File: config.mk
export PLATFORM = ihp-sg13g2
export DESIGN_NAME = fp16_add_seq
export DESIGN_NICKNAME = d
export VERILOG_FILES = /design/src/rtl/fp16_pkg.sv /design/src/rtl/fp16_unpack.sv /design/src/rtl/fp16_add_seq.sv
export SDC_FILE = /design/constraint.sdc
export NUM_CORES = 1
export LEC_CHECK = 0
export ABC_CLOCK_PERIOD_IN_PS = 3770
export BUFFER_PORTS_ARGS = -buffer_cell sg13g2_buf_4
export CAP_MARGIN = 20
export CORE_MARGIN = 30
export CORE_UTILIZATION = 55
export CTS_BUF_LIST = sg13g2_buf_4
export DETAILED_ROUTE_END_ITERATION = 8
export PLACE_DENSITY = 0.85
export SLEW_MARGIN = 20
export SYNTH_ARGS = -nofsm -noshare
export SYNTH_HDL_FRONTEND = slang
export SYNTH_SLANG_ARGS = --single-unit
File: constraint.sdc
create_clock -name CLK -period 3.77 [get_ports CLK]
set_clock_uncertainty 0.15 [all_clocks]
set_input_delay 0.377 -clock CLK [delete_from_list [all_inputs] [get_ports CLK]]
set_output_delay 0.377 -clock CLK [all_outputs]
set_load 0.01 [all_outputs]
File: src/rtl/fp16_pkg.sv
// Shared definitions for the half-precision add/sub sequencer: field widths,
// special encodings, FSM state codes and FLAGS bit positions.
package fp16_pkg;

  localparam int EXP_W   = 5;
  localparam int FRAC_W  = 10;
  localparam int XMANT_W = FRAC_W + 4;
  localparam int BIAS    = 15;

  // Smallest biased exponent that no longer encodes a finite value.
  localparam logic [EXP_W:0] EXP_OVF = 6'(2 * BIAS + 1);

  localparam logic [15:0] QNAN = 16'h7E00;

  localparam logic [2:0] S_IDLE   = 3'd0;
  localparam logic [2:0] S_UNPACK = 3'd1;
  localparam logic [2:0] S_ALIGN  = 3'd2;
  localparam logic [2:0] S_ADD    = 3'd3;
  localparam logic [2:0] S_NORM   = 3'd4;
  localparam logic [2:0] S_ROUND  = 3'd5;
  localparam logic [2:0] S_DONE   = 3'd6;

  localparam int F_INVALID = 4;
  localparam int F_ZERO    = 3;
  localparam int F_UF      = 2;
  localparam int F_OF      = 1;
  localparam int F_INEXACT = 0;

  // Subnormals are recognisable downstream by a clear hidden bit on a non-zero value.
  typedef struct packed {
    logic is_nan;
    logic is_inf;
    logic is_zero;
  } fp_class_t;

endpackage

File: src/rtl/fp16_unpack.sv
// Combinational fp16 operand unpack: sign, class, effective exponent and the
// extended mantissa {hidden, frac, G, R, S}.
module fp16_unpack
  import fp16_pkg::*;
(
  input  logic [15:0]        op,
  output logic               sign,
  output fp_class_t          cls,
  output logic [EXP_W-1:0]   exp,
  output logic [XMANT_W-1:0] xmant
);

  logic [EXP_W-1:0]  e;
  logic [FRAC_W-1:0] f;
  logic              e_zero;
  logic              e_max;

  assign e      = op[14:10];
  assign f      = op[9:0];
  assign e_zero = (e == '0);
  assign e_max  = (e == '1);

  always_comb begin
    sign        = op[15];
    cls.is_zero = e_zero & (f == '0);
    cls.is_inf  = e_max & (f == '0);
    cls.is_nan  = e_max & (f != '0);
    // Subnormals share the scale of exponent 1, they just lack the hidden bit.
    exp         = e_zero ? 5'd1 : e;
    xmant       = {~e_zero, f, 3'b000};
  end

endmodule

File: src/rtl/fp16_add_seq.sv
// Multi-cycle fp16 add/sub: unpack, iterative align with sticky, add,
// iterative normalize and round-to-nearest-even behind valid/ready handshakes.
module fp16_add_seq
  import fp16_pkg::*;
#(
  parameter int ALIGN_FAST = 14
) (
  input  logic        CLK,
  input  logic        RST_N,
  input  logic        IN_VALID,
  output logic        IN_READY,
  input  logic [15:0] IN_A,
  input  logic [15:0] IN_B,
  input  logic        IN_SUB,
  output logic        OUT_VALID,
  input  logic        OUT_READY,
  output logic [15:0] Q,
  output logic [4:0]  FLAGS
);

  localparam logic [EXP_W-1:0] AF = EXP_W'(ALIGN_FAST);

  logic [2:0]         state, state_nxt;
  logic               idle_q;
  logic               accept;
  logic [15:0]        a_raw, b_raw, b_eff;
  logic               sub_r;
  logic               sa, sb;
  fp_class_t          ca, cb;
  logic [EXP_W-1:0]   ea, eb;
  logic [XMANT_W-1:0] xa, xb;
  logic               swap;
  logic               lg_sign;
  logic [EXP_W-1:0]   lg_exp, sm_exp;
  logic [XMANT_W-1:0] lg_xm, sm_xm;
  logic               nan_res, is_special;
  logic [15:0]        special_q;
  logic [4:0]         special_f;
  logic               sign_r, eff_sub_r, negz_r;
  logic [EXP_W:0]     exp_r;
  logic [EXP_W-1:0]   d_r;
  logic [XMANT_W-1:0] ma_r, mb_r;
  logic [XMANT_W:0]   nm_r, sum;
  logic               align_done, norm_shift, norm_last;
  logic [20:0]        rnd;
  logic [15:0]        q_r;
  logic [4:0]         flags_r;

  // Round-to-nearest-even and final packing; returns {flags, q}.
  function automatic logic [20:0] round_pack(input logic [XMANT_W-1:0] nm,
                                             input logic [EXP_W:0]     e,
                                             input logic               sign,
                                             input logic               neg_zero);
    logic [FRAC_W:0]   m;
    logic              g, r, s, inexact, inc;
    logic [FRAC_W+1:0] mr;
    logic [EXP_W:0]    e_out;
    logic [4:0]        fl;
    logic [15:0]       q;
    m       = nm[XMANT_W-1:3];
    g       = nm[2];
    r       = nm[1];
    s       = nm[0];
    inexact = g | r | s;
    inc     = g & (r | s | m[0]);
    mr      = {1'b0, m} + {{(FRAC_W + 1){1'b0}}, inc};
    e_out   = mr[FRAC_W+1] ? e + 6'd1 : e;
    fl      = '0;
    if (nm == '0) begin
      q           = {neg_zero, 15'h0000};
      fl[F_ZERO]  = 1'b1;
    end else if (e_out >= EXP_OVF) begin
      q             = {sign, {EXP_W{1'b1}}, {FRAC_W{1'b0}}};
      fl[F_OF]      = 1'b1;
      fl[F_INEXACT] = 1'b1;
    end else begin
      q = {sign,
           (mr[FRAC_W+1] | mr[FRAC_W]) ? e_out[EXP_W-1:0] : {EXP_W{1'b0}},
           mr[FRAC_W+1] ? {FRAC_W{1'b0}} : mr[FRAC_W-1:0]};
      fl[F_INEXACT] = inexact;
      fl[F_UF]      = inexact & ~nm[XMANT_W-1];
    end
    return {fl, q};
  endfunction

  assign accept = IN_VALID & idle_q;
  assign b_eff  = {b_raw[15] ^ sub_r, b_raw[14:0]};

  fp16_unpack u_unpack_a (.op(a_raw), .sign(sa), .cls(ca), .exp(ea), .xmant(xa));
  fp16_unpack u_unpack_b (.op(b_eff), .sign(sb), .cls(cb), .exp(eb), .xmant(xb));

  always_comb begin
    swap       = (b_eff[14:0] > a_raw[14:0]);
    lg_sign    = swap ? sb : sa;
    lg_exp     = swap ? eb : ea;
    sm_exp     = swap ? ea : eb;
    lg_xm      = swap ? xb : xa;
    sm_xm      = swap ? xa : xb;
    nan_res    = ca.is_nan | cb.is_nan | (ca.is_inf & cb.is_inf & (sa ^ sb));
    is_special = ca.is_nan | cb.is_nan | ca.is_inf | cb.is_inf;
    special_q  = nan_res ? QNAN : {ca.is_inf ? sa : sb, {EXP_W{1'b1}}, {FRAC_W{1'b0}}};
    special_f  = '0;
    special_f[F_INVALID] = nan_res;
  end

  always_comb begin
    sum = eff_sub_r ? ({1'b0, ma_r} - {1'b0, mb_r}) : ({1'b0, ma_r} + {1'b0, mb_r});
    align_done = (d_r <= 5'd1) | (d_r >= AF);
    norm_shift = ~nm_r[XMANT_W] & ~nm_r[XMANT_W-1] & (|nm_r) & (exp_r > 6'd1);
    norm_last  = nm_r[XMANT_W-2] | (exp_r == 6'd2);
    rnd        = round_pack(nm_r[XMANT_W-1:0], exp_r, sign_r, negz_r);
  end

  always_comb begin
    state_nxt = state;
    case (state)
      S_IDLE:   if (accept) state_nxt = S_UNPACK;
      S_UNPACK: state_nxt = is_special ? S_DONE : S_ALIGN;
      S_ALIGN:  if (align_done) state_nxt = S_ADD;
      S_ADD:    state_nxt = S_NORM;
      S_NORM:   state_nxt = (norm_shift && !norm_last) ? S_NORM : S_ROUND;
      S_ROUND:  state_nxt = S_DONE;
      S_DONE:   if (OUT_READY) state_nxt = S_IDLE;
      default:  state_nxt = S_IDLE;
    endcase
  end

  // Control and result registers
  always_ff @(posedge CLK or negedge RST_N) begin
    if (!RST_N) begin
      state   <= S_IDLE;
      idle_q  <= 1'b0;
      q_r     <= '0;
      flags_r <= '0;
    end else begin
      state  <= state_nxt;
      idle_q <= (state_nxt == S_IDLE);
      if (state == S_UNPACK && is_special) begin
        q_r     <= special_q;
        flags_r <= special_f;
      end else if (state == S_ROUND) begin
        q_r     <= rnd[15:0];
        flags_r <= rnd[20:16];
      end
    end
  end

  // Datapath registers
  always_ff @(posedge CLK) begin
    if (accept) begin
      a_raw <= IN_A;
      b_raw <= IN_B;
      sub_r <= IN_SUB;
    end
    case (state)
      S_UNPACK: begin
        sign_r    <= lg_sign;
        eff_sub_r <= sa ^ sb;
        negz_r    <= ca.is_zero & cb.is_zero & sa & sb;
        exp_r     <= {1'b0, lg_exp};
        d_r       <= lg_exp - sm_exp;
        ma_r      <= lg_xm;
        mb_r      <= sm_xm;
      end
      S_ALIGN: begin
        if (d_r >= AF) begin
          mb_r <= {{(XMANT_W - 1){1'b0}}, |mb_r};
          d_r  <= '0;
        end else if (d_r != '0) begin
          mb_r <= {1'b0, mb_r[XMANT_W-1:2], |mb_r[1:0]};
          d_r  <= d_r - 5'd1;
        end
      end
      S_ADD: nm_r <= sum;
      S_NORM: begin
        if (nm_r[XMANT_W]) begin
          nm_r  <= {1'b0, nm_r[XMANT_W:2], |nm_r[1:0]};
          exp_r <= exp_r + 6'd1;
        end else if (norm_shift) begin
          nm_r  <= {nm_r[XMANT_W-1:0], 1'b0};
          exp_r <= exp_r - 6'd1;
        end
      end
      default: ;
    endcase
  end

  assign IN_READY  = idle_q;
  assign OUT_VALID = (state == S_DONE);
  assign Q         = q_r;
  assign FLAGS     = flags_r;

endmodule

File: ihp-sg13g2_excerpts/config.mk
# Excerpt of ihp-sg13g2/config.mk
# A value set with ?= is a default, which the design's own settings replace.
export DONT_USE_CELLS += \
sg13g2_lgcp_1 \
sg13g2_sighold \
sg13g2_slgcp_1 \
sg13g2_dfrbp_2
export CORE_MARGIN ?= 17.5
export PLACE_DENSITY ?= 0.65
export MIN_ROUTING_LAYER    ?= Metal2
export MAX_ROUTING_LAYER    ?= Metal5
File: ihp-sg13g2_excerpts/tech.lef
# Excerpt of ihp-sg13g2/lef/sg13g2_tech.lef
LAYER Metal1
  TYPE ROUTING ;
  DIRECTION HORIZONTAL ;
  PITCH 0.42 ;
  WIDTH 0.16 ;
END Metal1
LAYER Metal2
  TYPE ROUTING ;
  DIRECTION VERTICAL ;
  PITCH 0.48 ;
  WIDTH 0.20 ;
END Metal2
LAYER Metal3
  TYPE ROUTING ;
  DIRECTION HORIZONTAL ;
  PITCH 0.42 ;
  WIDTH 0.20 ;
END Metal3
LAYER Metal4
  TYPE ROUTING ;
  DIRECTION VERTICAL ;
  PITCH 0.48 ;
  WIDTH 0.20 ;
END Metal4
LAYER Metal5
  TYPE ROUTING ;
  DIRECTION HORIZONTAL ;
  PITCH 0.42 ;
  WIDTH 0.20 ;
END Metal5
# Excerpt of ihp-sg13g2/lef/sg13g2_stdcell.lef
SITE CoreSite
  CLASS CORE ;
  SIZE 0.48 BY 3.78 ;
END CoreSite
File: ihp-sg13g2_excerpts/setRC.tcl
# Excerpt of ihp-sg13g2/setRC.tcl
# kohm/um and pF/um, for estimates until the routed wires are extracted.
set_layer_rc -layer Metal2 -resistance 2.53519E-03 -capacitance 1.69121E-04
set_layer_rc -layer Metal3 -resistance 1.54329E-03 -capacitance 1.82832E-04
set_layer_rc -layer Metal4 -resistance 6.31424E-04 -capacitance 1.66454E-04
set_layer_rc -layer Metal5 -resistance 6.84051E-04 -capacitance 8.57431E-05
set_wire_rc -signal -resistance 2.07259E-03 -capacitance 1.73072E-04
set_wire_rc -clock -resistance 2.48603E-03 -capacitance 1.44812E-04
File: ihp-sg13g2_excerpts/cells.lib
/* Excerpt of the cell library that the flow read, with its values unchanged. It holds, for a
   selection of cell families, the type with the most instances after synthesis of run 1. Some cells
   of the worst setup path after layout of run 1 are included. Delay tables are given for some arcs
   of that path, cut to the rows and columns near its slews and loads. Of an arc's conditions, only
   those that set its delay on the path are kept. Everything else is left out. */
/* ihp-sg13g2/lib/sg13g2_stdcell_typ_1p20V_25C.lib */
library (sg13g2_stdcell_typ_1p20V_25C) {
  delay_model : table_lookup;
  capacitive_load_unit (1,pf);
  leakage_power_unit : "1pW";
  time_unit : "1ns";
  voltage_unit : "1V";
  nom_temperature : 25;
  nom_voltage : 1.2;
  operating_conditions (sg13g2_stdcell_typ_1p20V_25C) {
    process : 1;
    temperature : 25;
    voltage : 1.2;
  }
  lu_table_template (TIMING_DELAY_7x7ds1) {
    variable_1 : input_net_transition;
    variable_2 : total_output_net_capacitance;
  }
  cell (sg13g2_buf_1) {
    area : 7.2576;
    cell_leakage_power : 110.317;
    pin (X) {
      direction : "output";
      function : "A";
      timing () {
        related_pin : "A";
        timing_sense : positive_unate;
        timing_type : combinational;
        cell_fall (TIMING_DELAY_7x7ds1) {
          index_1 ("0.0966, 0.174, 0.3294, 0.6408");
          index_2 ("0.001, 0.0234, 0.039");
          values ( \
            "0.0854813, 0.142136, 0.177085", \
            "0.105421, 0.163464, 0.198522", \
            "0.132725, 0.194589, 0.229552", \
            "0.16867, 0.237272, 0.27227" \
          );
        }
      }
    }
    pin (A) {
      direction : "input";
      capacitance : 0.00226339;
      rise_capacitance : 0.00229273;
      fall_capacitance : 0.00223405;
    }
  }
  cell (sg13g2_dfrbpq_1) {
    area : 48.9888;
    cell_leakage_power : 510.516;
    pin (Q) {
      direction : "output";
      function : "IQ";
      timing () {
        related_pin : "CLK";
        timing_sense : non_unate;
        timing_type : rising_edge;
        cell_rise (TIMING_DELAY_7x7ds1) {
          index_1 ("0.0186, 0.0966, 0.174");
          index_2 ("0.039, 0.0648");
          values ( \
            "0.264872, 0.336742", \
            "0.303134, 0.374646", \
            "0.328671, 0.400172" \
          );
        }
      }
    }
    pin (CLK) {
      direction : "input";
      capacitance : 0.00276968;
      rise_capacitance : 0.00296935;
      fall_capacitance : 0.00253673;
    }
    pin (D) {
      direction : "input";
      capacitance : 0.00141962;
      rise_capacitance : 0.00140953;
      fall_capacitance : 0.00142972;
    }
    pin (RESET_B) {
      direction : "input";
      capacitance : 0.00508666;
      rise_capacitance : 0.00509659;
      fall_capacitance : 0.00507838;
    }
    ff (IQ,IQN) {
      clear : "RESET_B'";
      clocked_on : "CLK";
      next_state : "D";
    }
  }
  cell (sg13g2_mux2_1) {
    area : 18.144;
    pin (X) {
      direction : "output";
      function : "(!S*A0)+(S*A1)";
      timing () {
        related_pin : "S";
        timing_sense : negative_unate;
        timing_type : combinational;
        when : "(A0 * !A1)";
        cell_rise (TIMING_DELAY_7x7ds1) {
          index_1 ("0.0186, 0.0966, 0.174, 0.3294");
          index_2 ("0.001, 0.0234");
          values ( \
            "0.115562, 0.184804", \
            "0.148863, 0.218209", \
            "0.169573, 0.238893", \
            "0.198968, 0.268352" \
          );
        }
      }
    }
    pin (A0) {
      direction : "input";
      capacitance : 0.00278055;
      rise_capacitance : 0.00282301;
      fall_capacitance : 0.00273808;
    }
    pin (A1) {
      direction : "input";
      capacitance : 0.00288461;
      rise_capacitance : 0.0029269;
      fall_capacitance : 0.00284232;
    }
    pin (S) {
      direction : "input";
      capacitance : 0.00505031;
      rise_capacitance : 0.00509659;
      fall_capacitance : 0.00500403;
    }
  }
  cell (sg13g2_nand4_1) {
    area : 10.8864;
    pin (Y) {
      direction : "output";
      function : "!(A*B*C*D)";
      timing () {
        related_pin : "D";
        timing_sense : negative_unate;
        timing_type : combinational;
        cell_fall (TIMING_DELAY_7x7ds1) {
          index_1 ("0.0186, 0.0966");
          index_2 ("0.001, 0.0234");
          values ( \
            "0.0829563, 0.26089", \
            "0.108794, 0.289985" \
          );
        }
      }
    }
    pin (A) {
      direction : "input";
      capacitance : 0.00287103;
      rise_capacitance : 0.00290247;
      fall_capacitance : 0.00283958;
    }
    pin (B) {
      direction : "input";
      capacitance : 0.00301034;
      rise_capacitance : 0.00310698;
      fall_capacitance : 0.00291369;
    }
    pin (C) {
      direction : "input";
      capacitance : 0.00302907;
      rise_capacitance : 0.00313842;
      fall_capacitance : 0.00291972;
    }
    pin (D) {
      direction : "input";
      capacitance : 0.00299934;
      rise_capacitance : 0.00312127;
      fall_capacitance : 0.00287742;
    }
  }
  cell (sg13g2_nor4_1) {
    area : 10.8864;
    pin (Y) {
      direction : "output";
      function : "!(A+B+C+D)";
      timing () {
        related_pin : "D";
        timing_sense : negative_unate;
        timing_type : combinational;
        cell_rise (TIMING_DELAY_7x7ds1) {
          index_1 ("0.0186, 0.0966");
          index_2 ("0.001, 0.0234, 0.039");
          values ( \
            "0.0712824, 0.340684, 0.524092", \
            "0.0957404, 0.36616, 0.550425" \
          );
        }
      }
    }
    pin (A) {
      direction : "input";
      capacitance : 0.00298675;
      rise_capacitance : 0.0029524;
      fall_capacitance : 0.00302109;
    }
    pin (B) {
      direction : "input";
      capacitance : 0.003003;
      rise_capacitance : 0.00299387;
      fall_capacitance : 0.00301212;
    }
    pin (C) {
      direction : "input";
      capacitance : 0.00297233;
      rise_capacitance : 0.00298617;
      fall_capacitance : 0.00295848;
    }
    pin (D) {
      direction : "input";
      capacitance : 0.00283259;
      rise_capacitance : 0.00292446;
      fall_capacitance : 0.00274073;
    }
  }
  cell (sg13g2_o21ai_1) {
    area : 9.072;
    cell_leakage_power : 126.64;
    pin (Y) {
      direction : "output";
      function : "!((A1+A2)*B1)";
    }
    pin (A1) {
      direction : "input";
      capacitance : 0.00337155;
      rise_capacitance : 0.00346418;
      fall_capacitance : 0.00327892;
    }
    pin (A2) {
      direction : "input";
      capacitance : 0.0033406;
      rise_capacitance : 0.00352754;
      fall_capacitance : 0.00315366;
    }
    pin (B1) {
      direction : "input";
      capacitance : 0.00320963;
      rise_capacitance : 0.00329962;
      fall_capacitance : 0.00311964;
    }
  }
}
# Use of the excerpt's cells after synthesis of run 1
[synth_cell_usage]
columns = ["cell_type", "n", "total_area_um2"]
rows = [
  ["dfrbpq_1", 112, 5486.7],
  ["o21ai_1", 91, 825.6],
  ["buf_1", 86, 624.2],
  ["mux2_1", 69, 1251.9],
  ["nor4_1", 17, 185.1],
  ["nand4_1", 10, 108.9],
  ["types not in the excerpt (28)", 529, 5095.7],
  ["all cells", 914, 13578.1],
]

# Cell delays on the worst setup path of the routed design of run 1
# Extracted parasitics: loads include the wires, and delays are computed at the effective capacitance, not at the whole load.
[layout_path_start]
path_kind = "reg-to-reg"
launch_clk_at_ns = 0.2989
[layout_path_arcs]
columns = ["cell_type", "pins", "edge_in_out", "wire_delay_in_ns", "in_slew_ns", "load_cap_pF", "arc_delay_ns"]
rows = [
  ["dfrbpq_1", "CLK -> Q", "rise -> rise", 0.0000, 0.0484, 0.0440, 0.2930],
  ["xor2_1", "A -> X", "rise -> fall", 0.0005, 0.1831, 0.0364, 0.2675],
  ["nor2_1", "A -> Y", "fall -> rise", 0.0012, 0.2298, 0.0042, 0.1075],
  ["nand4_1", "D -> Y", "rise -> fall", 0.0000, 0.0754, 0.0123, 0.1928],
  ["o21ai_1", "A2 -> Y", "fall -> rise", 0.0003, 0.1813, 0.0037, 0.1315],
  ["a22oi_1", "A2 -> Y", "rise -> fall", 0.0000, 0.0964, 0.0084, 0.1120],
  ["o21ai_1", "A2 -> Y", "fall -> rise", 0.0000, 0.0812, 0.0037, 0.1020],
  ["nand3_1", "C -> Y", "rise -> fall", 0.0000, 0.0806, 0.0304, 0.2584],
  ["buf_1", "A -> X", "fall -> fall", 0.0001, 0.2649, 0.0365, 0.2108],
  ["mux2_1", "S -> X", "fall -> rise", 0.0004, 0.1201, 0.0161, 0.2020],
  ["nor3_1", "C -> Y", "rise -> fall", 0.0001, 0.0799, 0.0056, 0.0562],
  ["nor4_1", "D -> Y", "fall -> rise", 0.0001, 0.0855, 0.0080, 0.1767],
  ["a21o_1", "B1 -> X", "rise -> rise", 0.0001, 0.1917, 0.0040, 0.1211],
]
[layout_capture]
t_arrival_ns = 2.5333
required_time_ns = 3.8093
setup_slack_ns = 1.2760

==> results of run 1 <==
[cells in the final DEF, fill, tap and decap left out, types with 3 or more instances in the layout]
| cell type | instances |
|---|---|
| and2_1 | 23 |
| or2_1 | 8 |
| o21ai_1 | 91 |
| dfrbpq_1 | 112 |
| nand4_1 | 10 |
| nor4_1 | 17 |
| tiehi | 87 |
| buf_4 | 76 |
| and3_1 | 5 |
| nand2b_1 | 25 |
| nand2_1 | 74 |
| a21o_1 | 16 |
| xor2_1 | 21 |
| mux2_1 | 69 |
| a21oi_1 | 66 |
| nor2b_1 | 19 |
| nor3_1 | 33 |
| or4_1 | 3 |
| nor2_1 | 63 |
| and4_1 | 4 |
| a221oi_1 | 20 |
| buf_1 | 55 |
| inv_1 | 38 |
| nand3b_1 | 3 |
| a22oi_1 | 24 |
| xnor2_1 | 37 |
| nand3_1 | 23 |
[registers in the layout, indices dropped and copies added (netlist names)]
name,cells
Q,16
mb_r,14
IN_READY,1
FLAGS,5
sub_r,1
a_raw,16
d_r,5
ma_r,11
nm_r,15
sign_r,1
exp_r,6
eff_sub_r,1
b_raw,16
state,3
negz_r,1
[cell type report]
type                            count  share of cell area
Sequential cell                   112               0.369
Tie cell                           87              0.0425
Multi-Input combinational cell    660               0.473
Timing Repair Buffer              114              0.0845
Inverter                           38              0.0139
Clock buffer                       17              0.0166
[critical path, delay by kind of cell, from the launching register on]
family / cells / cell delay (ps)
xor+xnor: 1 / 270
mux: 1 / 200
buf+inv: 1 / 210
simple gates: 5 / 800
compound gates: 4 / 460
flops: 1 / 290
[how the worst min path moves through the flow]
| stage | from | to |
|---|---|---|
| after CTS | IN_A[9] | a_raw[9] |
| after detailed placement | Q[12] | Q[12] |
| after global routing | IN_A[12] | a_raw[12] |
| after global placement | Q[10] | Q[10] |
| final | IN_A[9] | a_raw[9] |
| after floorplan | Q[10] | Q[10] |
[layer usage]
metal | wire length, um | share of wire
Metal4 | 659 | 0.028
Metal2 | 12000 | 0.51
Metal3 | 10900 | 0.46
Metal5 | 25 | 0.0011
[stage by stage]
| step | setup WS [ps] | hold WS [ps] | area, um2 | std cells |
|---|---|---|---|---|
| floorplan | 1690 | 138 | 14200 | 1000 |
| global placement | 1380 | 128 | 14600 | 1011 |
| detailed placement | 1310 | 131 | 14600 | 1011 |
| CTS | 1290 | 79.9 | 14900 | 1028 |
| global route | 1040 | 54.9 | 14900 | 1028 |
| finish | 1280 | 111 | 14900 | 1028 |
[cells by family (layout without fill, tap and decap cells)]
kind of cell,Yosys count,after routing,synth area share
AO/OA/AOI/OAI,218,218,0.161
XOR/XNOR,58,58,0.0620
buffers and inverters,141,169,0.0774
flip-flops,112,112,0.404
multiplexers,69,69,0.0922
other,1,87,0.000535
AND/OR/NAND/NOR,315,315,0.202
==> metrics.md, run 1 <==
| Metric | Value |
|---|---|
| Failing checks | fanout limit |
| Initial Utilization | 0.560 |
| Worst EP required | 3810 ps |
| CP startpoint kind | flop |
| Final setup fails | 0 |
| Worst-Margin Slew | 373 ps |
| Share of layout cells above drive strength 1 | 0.0778 |
| Util after Layout | 0.613 |
| Peak Freq | 0.401 GHz |
| Max-fanout violation count | 1 |
| # H-tree levels | 4 |
| Hpwl dp | 19000 um |
| Critical path destination | d_r[4] |
| Sequential area share after synthesis | 0.404 |
| 1st-iter DRT viols | 379 |
| Fill count | 1292 |
| # diodes | 0 |
| WL per Instance | 23.0 um |
| FF-to-FF path depth | 12 |
| Vias per cell | 6.14 |
| Die W | 217 um |
| Biggest cell delay along the critical path | 290 ps |
| Metal3 Track Usage GR | 0.110 |
| Top cell type's share of synthesized area | 0.404 |
| Pre-antenna DRT Iters | 4 |
| Synth cell count leaders | dfrbpq_1, o21ai_1, buf_1 |
| Final Hold Viols | 0 |
| Remaining DRCs | 0 |
| WHS Path Cells | 2 |
| Hold-fix buffers, CTS | 0 |
| Post-CTS setup repair buffer count | 0 |
| Post-synthesis cell count | 914 |
| Die footprint | 47100 um2 |
| GR Layer Usage Metal2 | 0.159 |
| Count leader, synth | dfrbpq_1 |
| Most Crowded Layer GR | Metal2 |
| Largest net degree at the start of global routing | 17 |
| Critical-path cell list | xor2_1 > nor2_1 > nand4_1 > o21ai_1 > a22oi_1 > o21ai_1 > nand3_1 > buf_1 > mux2_1 > nor3_1 > nor4_1 > a21o_1 |
| R2R setup slack | 1280 ps |
| Top FF cell, synth | dfrbpq_1 |
| Cell Rows | 41 |
| Slew Viols, Final | 0 |
| Fin nets | 1067 |
| CTS tree | built |
| Core Box Area | 24300 um2 |
| Crit path time final | 2490 ps |
| Metal4 Use GR | 0 |
| Syn_area_per_cell | 14.9 um2 |
| Synth area leaders | dfrbpq_1, mux2_1, o21ai_1 |
| Antenna Nets Post-Route | 0 |
| CTS clk-pin slew, worst paths | 50 ps |
| Grt total ovfl | 0 |
| CTS Buffer Depth | 2 |
| Max-slew headroom | 0.851 |
| Cts repair resizes | 0 |
| FF-to-FF Start | a_raw[13] |
| Area Growth Syn to Fin | 9.45% |
| Synthesized flop and latch total | 112 |
| Synthesized area | 13600 um2 |
| Clock sinks | 112 |
| Status | complete, but fails checks |
| Cts bufs inserted | 17 |
| Initial antenna violation count | 0 |
| RSZ-0062 raised after global routing | no |
| Most area-hungry cell type in the Yosys netlist | dfrbpq_1 |
| Max_cap viols | 0 |
| Clock Latency Late Sink | 310 ps |
| Setup crit start | a_raw[13] |
| Vias | 6307 |
| Register area | 5490 um2 |
| Die height | 217 um |
| CP Data Arrival Time | 2530 ps |
| Worst R2R End | d_r[4] |
| CP max stage cell | dfrbpq_1 |
| Placer Congestion | 0.524 |
| IO Count | 60 |
| PortBufs | 59 |
| Max FO, Critical Path | 8 |
| Tot GR Track Use | 0.0660 |
| YS warnings | 1 |
| Critical Path End Type | flop |
| Setup TNS | 0 ps |
| CTS Root Cell | buf_4 |
| Multi-input gate area | 7030 um2 |
| Vias in the first global route | 6234 |
| Most used cell, CP | o21ai_1 |
| Hold WC Path Type | input pin to flop |
| Post-Route WL | 23600 um |
| Count of different cell masters after synthesis | 34 |
| Final Cycle Share | 0.662 |
| Critical path class | flop to flop |
| Global-route wire length before repair | 37800 um |
| Well Taps | 0 |
Power of run 1 is not shown: default switching activity piles up to over one toggle a cycle in this logic, so the estimate is an artifact.
==> run 2: changes to the inputs <==
ABC_CLOCK_PERIOD_IN_PS = 2300   (was 3770)
clock period = 2.3 ns   (was 3.77 ns; I/O delays follow)
==> metrics.md, run 2 (synthesized netlist as in run 1, its figures left out) <==
| Metric | Value |
|---|---|
| Placed Area | 14800 um2 (+1.4%) |
| Placer Congestion | 0.523 (-0.15%) |
| Slew Viols, Final | 0 (unchanged) |
| Vias in the first global route | 6563 (+5.3%) |
| # H-tree levels | 4 (unchanged) |
| Worst EP required | 2320 ps (-1490 ps) |
| RSZ-0062 raised after global routing | yes |
| WHS Path Cells | 2 (unchanged) |
| Cell Rows | 41 (unchanged) |
| Remaining DRCs | 0 (unchanged) |
| Critical Path End Type | flop |
| Die height | 217 um (unchanged) |
| Metal4 Use GR | 0.000913 (+0.000913) |
| CTS Buffer Depth | 2 (unchanged) |
| Pre-CTS setup slack | 47.4 ps (-1260 ps) |
| Cts bufs inserted | 17 (unchanged) |
| Hold WC Path Type | flop to flop |
| Vias | 6767 (+7.3%) |
| CTS clk-pin slew, worst paths | 50 ps (about the same) |
| Largest net degree at the start of global routing | 17 (unchanged) |
| Most frequent cells in the layout | dfrbpq_1, o21ai_1, tiehi |
| Critical path class | flop to flop |
| Initial Utilization | 0.560 (unchanged) |
| WL Metal4 | 1180 um (+79%) |
| Die W | 217 um (unchanged) |
| Final setup fails | 0 (unchanged) |
| Max-fanout violation count | 1 (unchanged) |
| Clock Latency Late Sink | 310 ps (about the same) |
| Post-Route WL | 25700 um (+8.7%) |
| CTS Root Cell | buf_4 |
| Vias per cell | 6.18 (+0.73%) |
| Fin nets | 1134 (+6.3%) |
| Metal3 routed WL | 11200 um (+2.6%) |
| PortBufs | 59 (unchanged) |
| Clock sinks | 112 (unchanged) |
| WL Metal2 | 13300 um (+10%) |
| # diodes | 0 (unchanged) |
| Antenna Nets Post-Route | 0 (unchanged) |
| Fill count | 1192 (-7.7%) |
| GR Layer Usage Metal2 | 0.179 (+0.0194) |
| WL per Instance | 23.5 um (+2.0%) |
| 1st-iter DRT viols | 583 (+54%) |
| Min setup slack post-route | 86.3 ps (-1190 ps) |
| Final Hold Viols | 0 (unchanged) |
| Core Box Area | 24300 um2 (unchanged) |
| Max_cap viols | 0 (unchanged) |
| Fin area | 15700 um2 (+5.9%) |
| Hold WS | 143 ps (+32.3 ps) |
| Crit path time final | 2210 ps (-280 ps) |
| Pre-antenna DRT Iters | 5 (+1) |
| CP Data Arrival Time | 2240 ps (-290 ps) |
| Metal3 Track Usage GR | 0.114 (+0.00417) |
| Status | complete, but fails checks |
| Max FO, Critical Path | 6 (-2) |
| Final Cycle Share | 0.962 (+0.301) |
| Most Crowded Layer GR | Metal2 |
| IO Count | 60 (unchanged) |
| Max-slew headroom | 0.850 (-0.00119) |
| Failing checks | fanout limit |
| Worst-Margin Slew | 376 ps (+2.98 ps) |
| Final Non-Filler Cells | 1095 (+6.5%) |
| Commonest non-fill, non-tap cell in the layout | dfrbpq_1 |
| Share of layout cells above drive strength 1 | 0.0922 (+0.0144) |
| Placed insts | 1035 (+2.4%) |
| Die footprint | 47100 um2 (unchanged) |
| FF-to-FF path depth | 13 (+1) |
| Grt total ovfl | 0 (unchanged) |
| Hpwl dp | 19700 um (+3.7%) |
| Peak Freq | 0.452 GHz (+13%) |
| Well Taps | 0 (unchanged) |
| Initial antenna violation count | 0 (unchanged) |
| Global-route wire length before repair | 40800 um (+8.0%) |
| Tot GR Track Use | 0.0717 (+0.00567) |
| CTS tree | built |
| CP startpoint kind | flop |
| Area Growth Syn to Fin | 15.9% |
run 2: worst paths after layout:
path / start / end / slack (ps)
hold / removal: Q[14] / Q[14] / 140
setup / recovery: mb_r[0] / nm_r[13] / 90
max in group asynchronous: RST_N / Q[15] / 1170
min in group asynchronous: RST_N / Q[4] / 340
hold reg to reg: Q[14] / Q[14] / 140
setup reg to reg: mb_r[0] / nm_r[13] / 90
run 2: timing repair:
item / 4_1_cts / 5_1_grt
hold endpoints to repair: 39 / 1
resized for setup: 0 / 13
hold buffers: 34 / 1
setup buffers: 0 / 8
endpoints found under the setup margin: 0 / 25
run 2: area by class of cell:
class                   count  area, um2  area share
multi-input cells         660       7070       0.449
flip-flops and latches    112       5500       0.349
clock buffers              17        247      0.0157
inverters                  38        207      0.0131
tie cells                  87        631      0.0401
repair buffers            181       2090       0.133
run 2: metal layers:
layer / vias up / part of all wire
Metal1: 3500 / -
Metal3: 230 / 0.44
Metal4: 7 / 0.046
Metal2: 3030 / 0.52
Metal5: - / 0.0012
run 2: per-stage QoR:
step | utilization | TNS [ps]
2_1_floorplan | - | 0
3_3_place_gp | 0.611 | 0
3_5_place_dp | 0.611 | 0
4_1_cts | 0.644 | 0
5_1_grt | 0.649 | -81.9
6_report | 0.649 | 0
run 2: worst max-delay path, stage by stage (launching register included):
cell      delay [ps]
dfrbpq_2         220
nor3_2           180
buf_2            140
a21oi_2           60
xor2_1           150
a22oi_1          140
o21ai_1          220
a221oi_1         130
o21ai_1          200
nand3_1          120
nand4_1           60
buf_2             90
xnor2_1           70
a221oi_1         140
Power of run 2 is left out for the same reason.
==> run 3: changes to the inputs <==
ABC_CLOCK_PERIOD_IN_PS = 2800   (was 2300)
RECOVER_POWER = 25   (was default)
clock period = 2.8 ns   (was 2.3 ns; I/O delays follow)
==> metrics.md, run 3 (synthesized netlist as in run 1, its figures left out) <==
| Metric | Value |
|---|---|
| CTS Root Cell | buf_4 |
| FF-to-FF path depth | 12 (-1) |
| Global-route wire length before repair | 40500 um (-0.67%) |
| Worst EP required | 2820 ps (+500 ps) |
| Post-Route WL | 25200 um (-1.9%) |
| Die W | 217 um (unchanged) |
| Share of layout cells above drive strength 1 | 0.0584 (-0.0339) |
| Peak Freq | 0.407 GHz (-10%) |
| FF-to-FF Start | a_raw[13] |
| PortBufs | 59 (unchanged) |
| Cts bufs inserted | 17 (unchanged) |
| WHS Path Cells | 3 (+1) |
| Biggest cell delay along the critical path | 330 ps (+110 ps) |
| R2R setup slack | 340 ps (+250 ps) |
| CTS tree | built |
| RSZ-0062 raised after global routing | no |
| Die height | 217 um (unchanged) |
| Initial Utilization | 0.560 (unchanged) |
| Fin nets | 1101 (-2.9%) |
| Largest net degree at the start of global routing | 17 (unchanged) |
| Status | complete, but fails checks |
| Most used cell, CP | o21ai_1 |
| Sink of the worst hold path | state[1] |
| Top delay family on crit path | simple AND/OR/NAND/NOR gates |
| Max_cap viols | 0 (unchanged) |
| Die footprint | 47100 um2 (unchanged) |
| Critical path class | flop to flop |
| Core Box Area | 24300 um2 (unchanged) |
| Crit path buf inv count | 2 (unchanged) |
| Clock sinks | 112 (unchanged) |
| Crit path time final | 2460 ps (+245 ps) |
| Slew Viols, Final | 0 (unchanged) |
| Worst R2R End | mb_r[9] |
| Initial antenna violation count | 0 (unchanged) |
| Placer Congestion | 0.525 (+0.44%) |
| Max-fanout violation count | 1 (unchanged) |
| CTS Buffer Depth | 2 (unchanged) |
| Remaining DRCs | 0 (unchanged) |
| Tot GR Track Use | 0.0708 (-0.000847) |
| Cell Rows | 41 (unchanged) |
| Setup TNS | 0 ps (unchanged) |
| CP Data Arrival Time | 2480 ps (+240 ps) |
| Antenna Nets Post-Route | 0 (unchanged) |
| Hold WC Path Type | input pin to flop |
| Worst-Margin Slew | 393 ps (+17.0 ps) |
| Clock Latency Late Sink | 310 ps (about the same) |
| Grt total ovfl | 0 (unchanged) |
| Cts repair resizes | 0 (unchanged) |
| IO Count | 60 (unchanged) |
| CTS clk-pin slew, worst paths | 50 ps (about the same) |
| Critical-path cell list | xor2_1 > nor2_1 > nand4_1 > o21ai_1 > a22oi_1 > o21ai_1 > nand3_1 > buf_2 > buf_1 > mux2_1 > a22oi_1 > o21ai_1 |
| WL per Instance | 23.7 um (+1.2%) |
| Hpwl dp | 19100 um (-2.9%) |
| Vias | 6516 (-3.7%) |
| CP startpoint kind | flop |
| # H-tree levels | 4 (unchanged) |
| Final Hold Viols | 0 (unchanged) |
| Vias per cell | 6.14 (-0.72%) |
| Max FO, Critical Path | 8 (+2) |
| Max-slew headroom | 0.843 (-0.00678) |
| Final Cycle Share | 0.878 (-0.0843) |
| # diodes | 0 (unchanged) |
| Area Growth Syn to Fin | 12.6% |
| Vias in the first global route | 6499 (-0.98%) |
| Final setup fails | 0 (unchanged) |
| Critical Path End Type | flop |
| CP max stage cell | nand3_1 |
| Failing checks | fanout limit |
| Well Taps | 0 (unchanged) |
| 1st-iter DRT viols | 443 (-24%) |
| Pre-antenna DRT Iters | 4 (-1) |
| Hold Startpoint | OUT_READY |
| Most frequent cells in the layout | dfrbpq_1, o21ai_1, tiehi |
| Commonest non-fill, non-tap cell in the layout | dfrbpq_1 |
-- run 3: layout make-up --
cell class | count | area, um2
fill | 1188 | 8960
multi-input combinational | 660 | 7030
sequential | 112 | 5490
timing repair buffer | 148 | 1690
tie | 87 | 631
clock buffer | 17 | 247
inverter | 38 | 207
-- run 3: what timing repair did --
| item | CTS | global route |
|---|---|---|
| hold endpoints to repair | 37 | 0 |
| hold buffers | 34 | 0 |
| setup buffers | 0 | 0 |
-- run 3: layer usage --
| layer | share of wire | global-route usage | up-vias | wire length, um |
|---|---|---|---|---|
| Metal4 | 0.033 | 0 | 0 | 839 |
| Metal3 | 0.45 | 0.116 | 152 | 11300 |
| Metal5 | 0 | 0 | - | 0 |
| Metal1 | - | - | 3431 | - |
| Metal2 | 0.52 | 0.173 | 2933 | 13100 |
-- run 3: worst min-delay path: cells and delay by family --
family | cells | cell delay, ps
compound gates | 1 | 60
simple gates | 1 | 100
buf+inv | 1 | 70
-- run 3: how the worst max path moves through the flow --
| stage | start | endpoint | slack, ps | cells past startpoint |
|---|---|---|---|---|
| 6_report | a_raw[13] | mb_r[9] | 340 | 12 |
| 4_1_cts | a_raw[13] | mb_r[9] | 370 | 12 |
| 3_3_place_gp | a_raw[13] | mb_r[9] | 450 | 12 |
| 2_1_floorplan | mb_r[2] | nm_r[13] | 720 | 13 |
| 3_5_place_dp | a_raw[13] | mb_r[9] | 390 | 12 |
| 5_1_grt | mb_r[4] | nm_r[13] | 120 | 12 |
-- run 3: stage by stage --
step | util | area [um2] | std cells | hold WS, ps | setup WS [ps]
floorplan | - | 14200 | 1000 | 138 | 717
finish | 0.631 | 15300 | 1062 | 79.3 | 341
detailed placement | 0.603 | 14600 | 1011 | 130 | 393
CTS | 0.636 | 15400 | 1062 | 47.0 | 371
global route | 0.631 | 15300 | 1062 | 28.2 | 121
global placement | 0.603 | 14600 | 1011 | 127 | 450
Power of run 3 is left out for the same reason.
